[config.mk]
export PLATFORM = asap7
export DESIGN_NAME = vga_rect_fill
export DESIGN_NICKNAME = d
export VERILOG_FILES = /design/src/rtl/vga_pkg.sv /design/src/rtl/vga_rect_norm.sv /design/src/rtl/vga_rect_fill.sv
export SDC_FILE = /design/constraint.sdc
export NUM_CORES = 1
export LEC_CHECK = 0
export BUFFER_PORTS_ARGS = -buffer_cell BUFx2_ASAP7_75t_R
export CORE_MARGIN = 1
export CORE_UTILIZATION = 27
export CORNER = TC
export DETAILED_ROUTE_END_ITERATION = 8
export GPL_TIMING_DRIVEN = 0
export PLACE_DENSITY = 0.57
export SYNTH_ARGS = -nofsm -noshare
export SYNTH_HDL_FRONTEND = slang
export SYNTH_SLANG_ARGS = --single-unit
[constraint.sdc]
# times in ps, capacitances in fF
create_clock -name clk_i -period 440 [get_ports clk_i]
set_input_delay 88 -clock clk_i [delete_from_list [all_inputs] [get_ports clk_i]]
set_output_delay 88 -clock clk_i [all_outputs]
set_load 3 [all_outputs]
[src/rtl/vga_pkg.sv]
// rtl/vga_pkg.sv - shared resolution, widths, types and fill FSM states
package vga_pkg;

  localparam int HD         = 1280;
  localparam int VD         = 1024;
  localparam int COORD_BITS = 11;
  localparam int COLOR_BITS = 2;
  localparam int CNT_BITS   = 21;

  typedef logic [COORD_BITS-1:0] coord_t;
  typedef logic [COLOR_BITS-1:0] color_t;
  typedef logic [CNT_BITS-1:0]   cnt_t;

  typedef enum logic [1:0] {
    IDLE = 2'd0,
    FILL = 2'd1,
    DONE = 2'd2
  } fill_state_e;

endpackage

[src/rtl/vga_rect_norm.sv]
// rtl/vga_rect_norm.sv - corner normalisation, screen clipping and off-screen detection
module vga_rect_norm
  import vga_pkg::*;
(
  input  coord_t x0,
  input  coord_t y0,
  input  coord_t x1,
  input  coord_t y1,
  output coord_t xmin,
  output coord_t xmax,
  output coord_t ymin,
  output coord_t ymax,
  output logic   offscreen
);

  localparam coord_t X_LAST = coord_t'(HD - 1);
  localparam coord_t Y_LAST = coord_t'(VD - 1);

  coord_t xhi;
  coord_t yhi;

  always_comb begin
    xmin = (x0 < x1) ? x0 : x1;
    xhi  = (x0 < x1) ? x1 : x0;
    ymin = (y0 < y1) ? y0 : y1;
    yhi  = (y0 < y1) ? y1 : y0;
    // Only the far edge needs clipping; a near edge past the screen means nothing is drawn.
    xmax = (xhi > X_LAST) ? X_LAST : xhi;
    ymax = (yhi > Y_LAST) ? Y_LAST : yhi;
    offscreen = (xmin > X_LAST) || (ymin > Y_LAST);
  end

endmodule

[src/rtl/vga_rect_fill.sv]
// rtl/vga_rect_fill.sv - row-major rectangle fill engine driving the framebuffer write port
module vga_rect_fill
  import vga_pkg::*;
(
  input  logic                  clk_i,
  input  logic                  arstn_i,
  input  logic                  start_i,
  input  logic [COORD_BITS-1:0] x0_i,
  input  logic [COORD_BITS-1:0] y0_i,
  input  logic [COORD_BITS-1:0] x1_i,
  input  logic [COORD_BITS-1:0] y1_i,
  input  logic [COLOR_BITS-1:0] color_i,
  input  logic                  ready_i,
  output logic [COORD_BITS-1:0] addr_x_o,
  output logic [COORD_BITS-1:0] addr_y_o,
  output logic [COLOR_BITS-1:0] color_o,
  output logic                  we_o,
  output logic                  busy_o,
  output logic                  done_o,
  output logic [CNT_BITS-1:0]   pix_cnt_o
);

  fill_state_e state_q, state_d;

  coord_t n_xmin, n_xmax, n_ymin, n_ymax;
  logic   n_offscreen;
  coord_t xmin_q, xmax_q, ymax_q;
  logic   accept, xfer, row_end, last_px;

  vga_rect_norm u_norm (
    .x0        (x0_i),
    .y0        (y0_i),
    .x1        (x1_i),
    .y1        (y1_i),
    .xmin      (n_xmin),
    .xmax      (n_xmax),
    .ymin      (n_ymin),
    .ymax      (n_ymax),
    .offscreen (n_offscreen)
  );

  always_comb begin
    state_d = state_q;
    accept  = (state_q == IDLE) && start_i;
    xfer    = (state_q == FILL) && ready_i;
    row_end = (addr_x_o == xmax_q);
    last_px = row_end && (addr_y_o == ymax_q);
    case (state_q)
      IDLE:    if (start_i) state_d = n_offscreen ? DONE : FILL;
      FILL:    if (ready_i && last_px) state_d = DONE;
      DONE:    state_d = IDLE;
      default: state_d = IDLE;
    endcase
  end

  always_ff @(posedge clk_i) begin
    if (!arstn_i) begin
      state_q   <= IDLE;
      addr_x_o  <= '0;
      addr_y_o  <= '0;
      color_o   <= '0;
      pix_cnt_o <= '0;
      xmin_q    <= '0;
      xmax_q    <= '0;
      ymax_q    <= '0;
    end else begin
      state_q <= state_d;
      if (accept) begin
        pix_cnt_o <= '0;
        // Address/colour stay untouched for an off-screen command since nothing is written.
        if (!n_offscreen) begin
          xmin_q   <= n_xmin;
          xmax_q   <= n_xmax;
          ymax_q   <= n_ymax;
          addr_x_o <= n_xmin;
          addr_y_o <= n_ymin;
          color_o  <= color_i;
        end
      end else if (xfer) begin
        pix_cnt_o <= pix_cnt_o + cnt_t'(1);
        if (!row_end) begin
          addr_x_o <= addr_x_o + coord_t'(1);
        end else if (!last_px) begin
          addr_x_o <= xmin_q;
          addr_y_o <= addr_y_o + coord_t'(1);
        end
      end
    end
  end

  assign we_o   = (state_q == FILL);
  assign busy_o = (state_q != IDLE);
  assign done_o = (state_q == DONE);

endmodule

[asap7_excerpts/config.mk]
# Some lines of asap7/config.mk
# A value set with ?= is a default, which the design's own settings replace.
export DONT_USE_CELLS          = *x1p*_ASAP7* *xp*_ASAP7*
export DONT_USE_CELLS          += SDF* ICG*
export IO_PLACER_H             ?= M4
export IO_PLACER_V             ?= M5
export MIN_ROUTING_LAYER       ?= M2
export MIN_CLK_ROUTING_LAYER   ?= M4
export MAX_ROUTING_LAYER       ?= M7
[asap7_excerpts/tech.lef]
# Some lines of asap7/lef/asap7_tech_1x_201209.lef
LAYER M1
  TYPE ROUTING ;
  DIRECTION VERTICAL ;
  PITCH 0.036 ;
  WIDTH 0.018 ;
END M1
LAYER M2
  TYPE ROUTING ;
  DIRECTION HORIZONTAL ;
  WIDTH 0.018 ;
  PITCH 0.045 0.036 ;
END M2
LAYER M3
  TYPE ROUTING ;
  DIRECTION VERTICAL ;
  PITCH 0.036 ;
  WIDTH 0.018 ;
END M3
LAYER M4
  TYPE ROUTING ;
  DIRECTION HORIZONTAL ;
  PITCH 0.048 ;
  WIDTH 0.024 ;
END M4
LAYER M5
  TYPE ROUTING ;
  DIRECTION VERTICAL ;
  PITCH 0.048 ;
  WIDTH 0.024 ;
END M5
LAYER M6
  TYPE ROUTING ;
  DIRECTION HORIZONTAL ;
  PITCH 0.064 ;
  WIDTH 0.032 ;
END M6
LAYER M7
  TYPE ROUTING ;
  DIRECTION VERTICAL ;
  PITCH 0.064 ;
  WIDTH 0.032 ;
  TYPE ROUTING ;
  DIRECTION VERTICAL ;
END M7
# Some lines of asap7/lef/asap7sc7p5t_28_R_1x_220121a.lef
SITE asap7sc7p5t
  CLASS CORE ;
  SIZE 0.054 BY 0.270 ;
END asap7sc7p5t
[asap7_excerpts/setRC.tcl]
# Some lines of asap7/setRC.tcl
# Resistance in kohm and capacitance in fF, per um of wire. Final timing uses extracted values instead.
set_layer_rc -layer M2 -resistance 4.62311E-02 -capacitance 1.84542E-01
set_layer_rc -layer M3 -resistance 3.63251E-02 -capacitance 1.53955E-01
set_layer_rc -layer M4 -resistance 2.03083E-02 -capacitance 1.89434E-01
set_layer_rc -layer M5 -resistance 1.93005E-02 -capacitance 1.71593E-01
set_layer_rc -layer M6 -resistance 1.18619E-02 -capacitance 1.76146E-01
set_layer_rc -layer M7 -resistance 1.25311E-02 -capacitance 1.47030E-01
set_wire_rc -signal -resistance 3.23151E-02 -capacitance 1.73323E-01
set_wire_rc -clock -resistance 5.13971E-02 -capacitance 1.44549E-01
[asap7_excerpts/cells.lib]
/* Parts of the Liberty data used for synthesis and timing (excerpt, values as in the source). It
   holds, for a selection of cell families, the type with the most instances after synthesis of run
   1. It also covers part of the worst setup path after synthesis of run 1. Some of that path's arcs
   have their delay table, with only the index points near the path's slews and loads. All files
   have the units and conditions of the first. Everything else is left out. */
/* asap7/lib/NLDM/asap7sc7p5t_INVBUF_RVT_TT_nldm_220122.lib.gz */
library (asap7sc7p5t_INVBUF_RVT_TT_nldm_211120) {
  delay_model : table_lookup;
  capacitive_load_unit (1,ff);
  leakage_power_unit : "1pW";
  time_unit : "1ps";
  voltage_unit : "1V";
  nom_temperature : 25;
  nom_voltage : 0.7;
  operating_conditions (PVT_0P7V_25C) {
    process : 1;
    temperature : 25;
    voltage : 0.7;
  }
  lu_table_template (delay_template_7x7_x1) {
    variable_1 : input_net_transition;
    variable_2 : total_output_net_capacitance;
  }
  cell (INVx1_ASAP7_75t_R) {
    area : 0.04374;
    leakage_power () {
      value : 51.1588;
    }
    pin (Y) {
      direction : output;
      function : "!A";
      timing () {
        related_pin : "A";
        timing_sense : negative_unate;
        timing_type : combinational;
        cell_fall (delay_template_7x7_x1) {
          index_1 ("5, 10");
          index_2 ("1.44, 2.88, 5.76");
          values ( \
            "8.39622, 13.0781, 22.4237", \
            "10.1596, 14.8368, 24.1492" \
          );
        }
      }
    }
    pin (A) {
      direction : input;
      capacitance : 0.619928;
    }
  }
}
/* asap7/lib/NLDM/asap7sc7p5t_OA_RVT_TT_nldm_211120.lib.gz */
library (asap7sc7p5t_OA_RVT_TT_nldm_211120) {
  lu_table_template (delay_template_7x7_x1) {
    variable_1 : input_net_transition;
    variable_2 : total_output_net_capacitance;
  }
  cell (OA211x2_ASAP7_75t_R) {
    area : 0.11664;
    leakage_power () {
      value : 158.446;
    }
    pin (Y) {
      direction : output;
      function : "(A1 * B * C) + (A2 * B * C)";
    }
    pin (A1) {
      direction : input;
      capacitance : 0.488092;
    }
    pin (A2) {
      direction : input;
      capacitance : 0.516908;
    }
    pin (B) {
      direction : input;
      capacitance : 0.393812;
    }
    pin (C) {
      direction : input;
      capacitance : 0.404454;
    }
  }
  cell (OAI21x1_ASAP7_75t_R) {
    area : 0.11664;
    pin (Y) {
      direction : output;
      function : "(!A1 * !A2) + (!B)";
      timing () {
        related_pin : "A2";
        timing_sense : negative_unate;
        timing_type : combinational;
        cell_rise (delay_template_7x7_x1) {
          index_1 ("10, 20, 40, 80");
          index_2 ("0.72, 1.44, 2.88");
          values ( \
            "11.6909, 14.5349, 20.1832", \
            "14.1583, 17.2087, 22.8561", \
            "17.7709, 21.4119, 27.9083", \
            "22.9054, 27.3503, 35.5232" \
          );
        }
      }
    }
    pin (A1) {
      direction : input;
      capacitance : 1.1124;
    }
    pin (A2) {
      direction : input;
      capacitance : 0.952497;
    }
    pin (B) {
      direction : input;
      capacitance : 1.25069;
    }
  }
}
/* asap7/lib/NLDM/asap7sc7p5t_SEQ_RVT_TT_nldm_220123.lib */
library (asap7sc7p5t_SEQ_RVT_TT_nldm_220123) {
  cell (DFFHQNx1_ASAP7_75t_R) {
    area : 0.2916;
    leakage_power () {
      value : 229.737;
    }
    pin (QN) {
      direction : output;
      function : "IQN";
    }
    pin (CLK) {
      direction : input;
      capacitance : 0.474736;
    }
    pin (D) {
      direction : input;
      capacitance : 0.558822;
    }
    ff (IQN,IQNN) {
      clocked_on : "CLK";
      next_state : "!D";
    }
  }
}
/* asap7/lib/NLDM/asap7sc7p5t_SIMPLE_RVT_TT_nldm_211120.lib.gz */
library (asap7sc7p5t_SIMPLE_RVT_TT_nldm_211120) {
  lu_table_template (delay_template_7x7_x1) {
    variable_1 : input_net_transition;
    variable_2 : total_output_net_capacitance;
  }
  cell (AND3x1_ASAP7_75t_R) {
    area : 0.08748;
    pin (Y) {
      direction : output;
      function : "(A * B * C)";
      timing () {
        related_pin : "C";
        timing_sense : positive_unate;
        timing_type : combinational;
        cell_rise (delay_template_7x7_x1) {
          index_1 ("10, 20, 40");
          index_2 ("0.72, 1.44");
          values ( \
            "24.2844, 28.0267", \
            "26.0358, 29.7683", \
            "28.9377, 32.7618" \
          );
        }
      }
    }
    pin (A) {
      direction : input;
      capacitance : 0.589755;
    }
    pin (B) {
      direction : input;
      capacitance : 0.553015;
    }
    pin (C) {
      direction : input;
      capacitance : 0.55229;
    }
  }
  cell (NAND2x1_ASAP7_75t_R) {
    area : 0.08748;
    leakage_power () {
      value : 91.2355;
    }
    pin (Y) {
      direction : output;
      function : "(!A) + (!B)";
    }
    pin (A) {
      direction : input;
      capacitance : 0.990183;
    }
    pin (B) {
      direction : input;
      capacitance : 0.990331;
    }
  }
  cell (OR3x1_ASAP7_75t_R) {
    area : 0.08748;
    pin (Y) {
      direction : output;
      function : "(A) + (B) + (C)";
      timing () {
        related_pin : "C";
        timing_sense : positive_unate;
        timing_type : combinational;
        cell_fall (delay_template_7x7_x1) {
          index_1 ("20, 40, 80");
          index_2 ("2.88, 5.76");
          values ( \
            "40.6799, 50.9759", \
            "44.4442, 54.7112", \
            "50.0861, 60.5315" \
          );
        }
      }
    }
    pin (A) {
      direction : input;
      capacitance : 0.591509;
    }
    pin (B) {
      direction : input;
      capacitance : 0.553062;
    }
    pin (C) {
      direction : input;
      capacitance : 0.553348;
    }
  }
  cell (OR4x1_ASAP7_75t_R) {
    area : 0.10206;
    pin (Y) {
      direction : output;
      function : "(A) + (B) + (C) + (D)";
      timing () {
        related_pin : "D";
        timing_sense : positive_unate;
        timing_type : combinational;
        cell_fall (delay_template_7x7_x1) {
          index_1 ("5, 10, 20, 40");
          index_2 ("0.72, 1.44, 2.88, 5.76");
          values ( \
            "36.674, 40.7448, 47.3437, 58.3922", \
            "37.6846, 41.7428, 48.3407, 59.393", \
            "39.549, 43.6281, 50.2253, 61.2706", \
            "42.9612, 47.0284, 53.5922, 64.6341" \
          );
        }
      }
    }
    pin (A) {
      direction : input;
      capacitance : 0.596175;
    }
    pin (B) {
      direction : input;
      capacitance : 0.551855;
    }
    pin (C) {
      direction : input;
      capacitance : 0.547777;
    }
    pin (D) {
      direction : input;
      capacitance : 0.567232;
    }
  }
}
======== The excerpt's cells in the synthesized netlist of run 1 ========
cells by type
  cell type         count  area of all instances (um^2)
  INVx1             110    4.811
  DFFHQNx1          79     23.036
  NAND2x1           53     4.636
  OA211x2           52     6.065
  AND3x1            52     4.549
  OR3x1             31     2.712
  OR4x1             24     2.449
  OAI21x1           13     1.516
  other types (31)  264    29.947
  total             678    79.723

======== Cell delays on the worst setup path before layout of run 1 ========
OpenSTA, ideal clock, no wires.
launch
  path kind ............................... input port to flip-flop
  arrival at the input port ............... 88.0 ps
arc by arc
  cell type  pins     edge in and out  input transition (ps)  fanout  output load (fF)  arc delay (ps)  output arrival (ps)
  INVx1      A to Y   rise to fall     0.0                    3       1.71              7.5             95.5
  OR4x1      D to Y   fall to fall     12.6                   5       3.07              49.6            145.1
  OR3x1      C to Y   fall to fall     30.1                   5       3.44              44.6            189.6
  OR3x1      C to Y   fall to fall     30.0                   5       3.09              43.3            232.9
  OR4x1      D to Y   fall to fall     27.7                   4       2.60              50.3            283.2
  OR3x1      C to Y   fall to fall     27.2                   3       3.01              42.5            325.7
  OAI21x1    A2 to Y  fall to rise     27.4                   1       0.55              14.7            340.4
  AND3x1     C to Y   rise to rise     19.1                   1       0.56              25.0            365.5
end of the path
  arrival time ............................ 365.5 ps
  required time ........................... 419.7 ps
  setup slack ............................. 54.2 ps

==> results of run 1 <==
## final cells by class
type	instances	area (sq um)	area share (%)
inverter	111	4.87	5.23
clock buffer	10	1.36	1.46
buffer	34	2.51	2.69
timing repair buffer	97	7.07	7.59
tap	126	3.67	3.94
sequential	79	23.0	24.7
clock inverter	6	1.33	1.42
multi-input combinational	454	49.3	52.9
## path summary, 6_finish.rpt
kind | depth (start not counted) | end | start
setup / recovery | 10 | addr_y_o[6] | addr_x_o[1]
hold / removal | 3 | state_q[1] | start_i
setup reg to reg | 10 | addr_y_o[6] | addr_x_o[1]
hold reg to reg | 1 | state_q[1] | state_q[1]
## state kept, by name (all words and copies together) (netlist names)
signal,flops
pix_cnt_o,21
addr_x_o,11
addr_y_o,11
xmax_q,11
xmin_q,11
ymax_q,10
color_o,2
state_q,2
## worst reg2reg max path: cells and delay by family, from the launching register on
| kind | cells | stage delay, ps |
|---|---|---|
| compound gates | 4 | 114 |
| buf+inv | 2 | 65 |
| flops | 1 | 74 |
| xor+xnor | 1 | 37 |
| simple gates | 3 | 85 |
## Yosys cell counts (all sizes together), types with 14 or more instances
cell type,n
BUF,34
OR4,24
INV,111
AND3,52
OR3,31
XOR2,24
XNOR2,15
AND2,37
DFFHQN,79
OR2,14
OA21,15
NAND2,54
AO21,44
OA211,52
## kinds of logic after synthesis
family | share of synthesized area (%)
compound gates | 26.7
xor+xnor | 7.94
fa+ha+maj | 0.329
buf+inv | 9.25
flops | 28.9
simple gates | 26.9
## through the flow
step,cell area [sq um],utilization [%],worst slack [ps],std cells
after floorplan,79.7,-,54.2,678
after global placement,90.5,31.1,7.72,901
after detailed placement,90.5,31.1,9.66,901
after CTS,93.2,32.0,58.9,917
after global routing,93.2,32.0,47.1,917
final,93.2,32.0,56.5,917
## routing by layer
layer	wire (um)	GRT usage [%]
M2	872	16.1
M3	899	12.4
M4	141	1.56
M5	41	1.33
M6	0	0
M7	0	0
## report_power, final
part           internal, mW  leakage, nW  switching [mW]
Combinational         0.115         58.1           0.111
Sequential            0.238         17.6          0.0179
Clock                0.0698         2.67          0.0927
==> flow_metrics.tcl, run 1 <==
set metrics [dict create \
    status "completed" \
    hpwl_um 1610 \
    critPathKind "register to register" \
    setup_viol 0 \
    fp.dieH_um 19.2 \
    synth_nets 728 \
    crit_chain "XOR2x2 > OR4x1 > OR3x1 > BUFx2 > NOR2x1 > OA21x2 > OA21x2 > BUFx2 > AO221x1 > OA211x2" \
    netlist_top_cells_area "DFFHQNx1, OA211x2, INVx1, NAND2x1, AND3x1" \
    overflow 0 \
    power.leakage_nw 78.3 \
    ys_ff_latch 79 \
    synthesis.area_sq_um 79.7 \
    min_path_type "input pin to register" \
    final_cell_mix "BUFx2, INVx1, DFFHQNx1" \
    port_buffers 97 \
    cts_buffers 9 \
    drv_cap 0 \
    ioPinCount 98 \
    grt_pass1_vias 5744 \
    syn_avg_cell_area_sq_um 0.118 \
    vias_per_cell 6.92 \
    cts_hold_buf 0 \
    cts_root_buf "BUFx4" \
    synthArstFlopShare_pct 0 \
    cts_resized 0 \
    vias 6342 \
    hold_viol_final 0 \
    wl_per_cell_um 2.13 \
    clk_pin_slew_ps 30 \
    dieArea_sq_um 368 \
    rows 63 \
    initialDrtViolationCount 179 \
    drc 0 \
    max_freq_mhz 2610 \
    num_antenna_cells 0 \
    syn_to_final_growth_pct 16.8 \
    critPathMaxFanout 10 \
    ys.flop_type "DFFHQNx1" \
    nFillCells 1435 \
    period_share_pct 87.2 \
    slew-limit-headroom_pct 76.2 \
    slew_viol_final 0 \
    setup_tns_ps 0 \
    cts_sinks 79 \
    rrSetupSlack_ps 56 \
    wl_um 1950 \
    cpMaxStageDelayCell "DFFHQNx1" \
    drive_gt1_share_pct 39.6 \
    grt_usage_pct 6.46 \
    cts_tree "built" \
    final_common_cell "BUFx2" \
    firstDrtPassIters 4 \
    max_stage_delay_ps 74 \
    yosys.area.top_type "DFFHQNx1" \
    yosysUniqueCellTypes 39 \
    cts_max_path_buffers 2 \
    gp_congestion 0.513 \
    htree_levels 3 \
    crit_buf_inv 2 \
    ys_seq_area_share_pct 28.9 \
    startpoint_type "register" \
    setup.worst_path.end_class "register" \
    rsz0062_at_grt "no" \
    grt_first_pass_wirelength_um 3030 \
    cp.required_ps 496 \
    grt_start_max_net_pins 17 \
    cp.arrival_ps 440 \
    ys_warn_count 1 \
    initial_core_util_pct 27.4 \
    ant_nets 0 \
    hold-worst-slack_ps 61.5 \
    nNetsFinal 836 \
    cts_setup_buffers 0 \
    worst_pin_slew_ps 76.1 \
    worst_path_dominant_cell_family "compound AO/OA/AOI/OAI gates" \
    powerDensity_mw_per_mm2 6930 \
    period_needed_ps 384 \
    skew_ps 5.08 \
    total_power_mw 0.645 \
    worstSkewPairLatency_ps 68 \
    peakVddDrop_v 0.00191 \
    synthCells 678 \
    synth.top_cell.area_share_pct 28.9 \
    die_w_um 19.2 \
    core_area_sq_um 291 \
]
Power figures use the tool's default switching activity.
==> inputs of run 2 (changes only) <==
- CTS_CLUSTER_DIAMETER: not set -> 15
- SKIP_CTS_REPAIR_TIMING: not set -> 1
- SYNTH_HIERARCHICAL: not set -> 1
- SYNTH_MINIMUM_KEEP_SIZE: not set -> 0
==> flow_metrics.tcl, run 2 <==
set metrics [dict create \
    critPathKind "input pin to register" \
    period_share_pct 99.2 \
    critPathMaxFanout 5 \
    switching_share_pct 33.6 \
    worstSkewPairLatency_ps 68 \
    synthCells 702 \
    ioPinCount 98 \
    hpwl_um 1770 \
    powerDensity_mw_per_mm2 7000 \
    cts_buffers 9 \
    synth_nets 752 \
    synthesis.area_sq_um 85.0 \
    p_int_mw 0.465 \
    wl_per_cell_um 2.31 \
    ys_warn_count 33 \
    period_needed_ps 436 \
    cts_max_path_buffers 2 \
    total_power_mw 0.700 \
    power_frac_clock_pct 26.5 \
    max_freq_mhz 2290 \
    ant_nets 0 \
    num_antenna_cells 0 \
    port_buffers 97 \
    grt_first_pass_wirelength_um 3330 \
    power_frac_comb_pct 37.3 \
    pwr-share-seq_pct 36.2 \
    drive_gt1_share_pct 49.0 \
    cp.required_ps 501 \
    slew-limit-headroom_pct 72.3 \
    ys_ff_latch 80 \
    ys_seq_area_share_pct 27.4 \
    status "completed" \
    syn_avg_cell_area_sq_um 0.121 \
    route.m3.wl_um 983 \
    rows 65 \
    core_area_sq_um 311 \
    peakVddDrop_v 0.00202 \
    yosys.area.top_type "DFFHQNx1" \
    cts_sinks 80 \
    grt_usage_pct 6.78 \
    fp.dieH_um 19.7 \
    ys_top_cells_by_count "INVx1, DFFHQNx1, AND2x2" \
    skew_ps 5.41 \
    initialDrtViolationCount 234 \
    cts_tree "built" \
    pre_cts_ws_ps -103 \
    dr_wl_m4_um 213 \
    switchingPower_mw 0.235 \
    setup.worst_path.end_class "register" \
    slew_viol_final 0 \
    overflow 0 \
    syn_to_final_growth_pct 17.6 \
    vias 6896 \
    grt_pass1_vias 6136 \
    setup_tns_ps 0 \
    power.leakage_nw 86.2 \
    largest_register_ff_count 21 \
    startpoint_type "input pin" \
    m2_length_um 960 \
    netlist_top_cells_area "DFFHQNx1, OA211x2, AND2x2, XNOR2x2, INVx1" \
    firstDrtPassIters 4 \
    die_w_um 19.7 \
    drc 0 \
    htree_levels 3 \
    layout_setup_ws_ps 3.51 \
    synth_most_common_cell "INVx1" \
    drv_cap 0 \
    yosysUniqueCellTypes 42 \
    ys.flop_type "DFFHQNx1" \
    synthArstFlopShare_pct 0 \
    initial_core_util_pct 27.4 \
    final_cell_mix "BUFx2, INVx1, DFFHQNx1" \
    nNetsFinal 868 \
    final_common_cell "BUFx2" \
    dieArea_sq_um 390 \
    top_register "pix_cnt_o" \
    hold_viol_final 0 \
    vias_per_cell 7.24 \
    gp_congestion 0.549 \
    cts_root_buf "BUFx4" \
    worst_pin_slew_ps 88.8 \
    synth.top_cell.area_share_pct 27.4 \
    wl_um 2210 \
    cp.arrival_ps 497 \
    rsz0062_at_grt "no" \
    min_path_type "input pin to register" \
    clk_pin_slew_ps 30 \
    grt_start_max_net_pins 16 \
    setup_viol 0 \
]
==> run 2: changes by cell type after synthesis, sizes merged, moves of 9 or more <==
cell | before | now
INV | 111 | 92
AO32 | 4 | 22
AND4 | 10 | 19
NAND2 | 54 | 37
AO221 | 6 | 22
AND2 | 37 | 70
AND3 | 52 | 20
BUF | 34 | 49
OR4 | 24 | 12
XOR2 | 24 | 8
XNOR2 | 15 | 36
==> run 2: path summary, 6_finish.rpt <==
check | from | endpoint | slack [ps] | cells after the start
worst max-delay path | x0_i[10] | addr_y_o[4] | 4 | 15
worst min-delay path | color_i[0] | color_o[0] | 48 | 2
worst min register to register | pix_cnt_o[16] | pix_cnt_o[16] | 62 | 1
worst max register to register | state_q[1] | pix_cnt_o[15] | 111 | 7
==> run 2: per-stage QoR <==
stage          util [%]  cells  area, sq um  hold WS (ps)
6_report           32.2    953          100          48.4
5_1_grt            32.2    953          100          42.9
3_3_place_gp       30.9    929         96.1          62.2
2_1_floorplan         -    702         85.2          59.5
3_5_place_dp       30.9    929         96.1          62.6
4_1_cts            31.8    945         98.9          45.8
==> run 2: critical path: stages <==
cell     delay, ps
BUFx2           22
AND2x4          24
OA221x2         32
OA211x2         37
OA211x2         44
NOR2x2          17
BUFx6f          20
NAND2x1          7
AO32x1          38
INVx2           16
NAND2x2         13
AO32x2          50
BUFx6f          25
OR3x1           28
AO32x1          32
==> run 2: cells by family (layout without fill, tap and decap cells) <==
family / after synthesis / count (layout) / share of synthesized area, %
compound gates: 199 / 199 / 29.0
simple gates: 231 / 232 / 25.1
other cells: 1 / 1 / 0.0514
fa+ha+maj: 6 / 6 / 0.926
buf+inv: 141 / 261 / 9.19
flops: 80 / 80 / 27.4
xor+xnor: 44 / 44 / 8.32
==> run 2: power groups by stage <==
stage / combinational [mW] / clock (mW) / sequential, mW
after floorplan: 0.206 / 0 / 0.260
after global placement: 0.252 / 0 / 0.263
after detailed placement: 0.253 / 0 / 0.263
after CTS: 0.254 / 0.188 / 0.253
after global routing: 0.274 / 0.194 / 0.254
final: 0.261 / 0.185 / 0.253
==> run 2: cell type report <==
cell class	instances	area (sq um)
tie cells	1	0.0437
inverters	92	4.07
clock buffers	12	2.00
multi-input cells	481	54.3
well taps	130	3.79
fillers	1487	211
plain buffers	49	3.91
repair buffers	104	7.80
clock inverters	4	0.831
flip-flops and latches	80	23.3
==> run 2: routing by layer <==
layer  GRT usage, %  share of wire [%]
M6                0                  0
M4             2.15                9.7
M3             12.6                 45
M7                0                  0
M5             1.29                2.2
M2             17.0                 44
==> inputs of run 3 (changes only) <==
- CORE_ASPECT_RATIO: not set -> 0.6
- RECOVER_POWER: not set -> 50
==> flow_metrics.tcl, run 3 (synthesis gave the netlist of run 2 again) <==
set metrics [dict create \
    grt_start_max_net_pins 13 \
    grt_first_pass_wirelength_um 3480 \
    crit_buf_inv 4 \
    wl_per_cell_um 2.54 \
    total_power_mw 0.705 \
    min_to "pix_cnt_o[16]" \
    top_register "pix_cnt_o" \
    slew-limit-headroom_pct 72.0 \
    slew_viol_final 0 \
    cts_max_path_buffers 2 \
    syn_to_final_growth_pct 17.4 \
    status "finished, violations left" \
    cts_buffers 9 \
    critPathKind "input pin to register" \
    hold_viol_final 0 \
    die_w_um 24.9 \
    worstSkewPairLatency_ps 56 \
    drive_gt1_share_pct 49.6 \
    powerDensity_mw_per_mm2 7060 \
    r2r-start "state_q[1]" \
    reg2reg_depth 7 \
    worst_path_dominant_cell_family "compound AO/OA/AOI/OAI gates" \
    setup_tns_ps -21.7 \
    cts_sinks 80 \
    fp.dieH_um 15.7 \
    rows 50 \
    rrSetupSlack_ps 98 \
    num_antenna_cells 0 \
    final_util_pct 32.4 \
    firstDrtPassIters 4 \
    grt_usage_pct 7.19 \
    peakVddDrop_v 0.00215 \
    max_freq_mhz 2240 \
    power.leakage_nw 87.6 \
    layout_setup_ws_ps -7.09 \
    max_stage_delay_ps 49 \
    period_needed_ps 447 \
    clk_pin_slew_ps 17 \
    cp.required_ps 489 \
    cts_root_buf "BUFx8" \
    vias 7163 \
    drc 0 \
    period_share_pct 102 \
    gp_congestion 0.580 \
    whs_path_depth 1 \
    startpoint_type "input pin" \
    drv_cap 0 \
    reg2reg_to "pix_cnt_o[15]" \
    core_area_sq_um 308 \
    cp.arrival_ps 496 \
    setup_viol 5 \
    vias_per_cell 7.69 \
    pre_cts_ws_ps -112 \
    min_path_type "register to register" \
    initial_core_util_pct 27.6 \
    grt_pass1_vias 6301 \
    nNetsFinal 876 \
    cpMaxStageDelayCell "AO32x2" \
    min-delay-start "pix_cnt_o[16]" \
    ioPinCount 98 \
    cts_tree "built" \
    port_buffers 97 \
    largest_register_ff_count 21 \
    crit_chain "BUFx12f > AND2x4 > OA221x2 > OA211x2 > OA211x2 > NOR2x2 > BUFx6f > NAND2x2 > AO32x1 > INVx2 > NAND2x2 > AO32x2 > BUFx3 > OR4x1 > AO32x1" \
    final_cell_mix "BUFx2, INVx1, DFFHQNx1" \
    critPathMaxFanout 6 \
    overflow 0 \
    setup.worst_path.end_class "register" \
    initialDrtViolationCount 172 \
    dieArea_sq_um 392 \
    hold-worst-slack_ps 62.9 \
    htree_levels 3 \
    wl_um 2370 \
    nFillCells 1471 \
    ant_nets 0 \
    worst_pin_slew_ps 89.6 \
    final_common_cell "BUFx2" \
    hpwl_um 1850 \
    violations "setup timing" \
    skew_ps 4.19 \
    rsz0062_at_grt "yes" \
]
run 3: cell count changes in the layout (fill, tap and decap cells not counted), moves of 2 or more:
cell / previous run / this run
BUFx3: 8 / 19
CKINVDCx5p33: 2 / 0
BUFx4: 9 / 0
BUFx12f: 0 / 2
BUFx8: 0 / 9
BUFx4f: 0 / 2
BUFx2: 139 / 137
BUFx24: 2 / 0
run 3: metal layers:
layer | vias to the layer above | GRT usage [%] | routed length (um)
M1 | 2764 | - | -
M7 | - | 0 | 0
M6 | 0 | 0 | 1
M2 | 3914 | 19.2 | 1120
M3 | 413 | 11.6 | 938
M4 | 68 | 2.97 | 248
M5 | 4 | 1.62 | 64
run 3: power by group:
part           leakage [nW]  internal (mW)  switching [mW]  total, mW
clock network          3.25          0.102          0.0781      0.180
registers              17.8          0.240          0.0152      0.255
logic                  66.5          0.132           0.137      0.269
run 3: through the flow:
step | area [sq um] | std cells
2_1_floorplan | 85.2 | 702
3_3_place_gp | 95.2 | 899
3_5_place_dp | 95.2 | 899
4_1_cts | 97.6 | 915
5_1_grt | 99.8 | 931
6_report | 99.8 | 931
run 3: worst max path at each step:
| stage | slack, ps | to | startpoint | cells after the start |
|---|---|---|---|---|
| floorplan | -38 | addr_y_o[0] | x1_i[10] | 14 |
| global placement | -112 | addr_y_o[6] | x0_i[10] | 15 |
| detailed placement | -112 | addr_y_o[3] | x0_i[10] | 15 |
| CTS | -55 | addr_y_o[4] | x0_i[10] | 15 |
| global route | -12 | addr_y_o[10] | x0_i[10] | 15 |
| finish | -7 | addr_y_o[10] | x0_i[10] | 15 |
run 3: final cells by class:
class / count / area [sq um] / area share, %
Clock inverter: 1 / 0.0729 / 0.0730
Multi-Input combinational cell: 481 / 54.3 / 54.4
Inverter: 92 / 4.05 / 4.06
Timing Repair Buffer: 112 / 8.92 / 8.94
Sequential cell: 80 / 23.3 / 23.4
Buffer: 49 / 3.83 / 3.84
Tap cell: 100 / 2.92 / 2.92
Tie cell: 1 / 0.0437 / 0.0438
Clock buffer: 15 / 2.36 / 2.37
run 3: worst reg2reg max path, delay by kind of cell, from the launching register on:
| family | cells | stage delay (ps) |
|---|---|---|
| flip-flops | 1 | 50 |
| buffers and inverters | 3 | 74 |
| AND/OR/NAND/NOR | 3 | 176 |
| AO/OA/AOI/OAI | 1 | 39 |
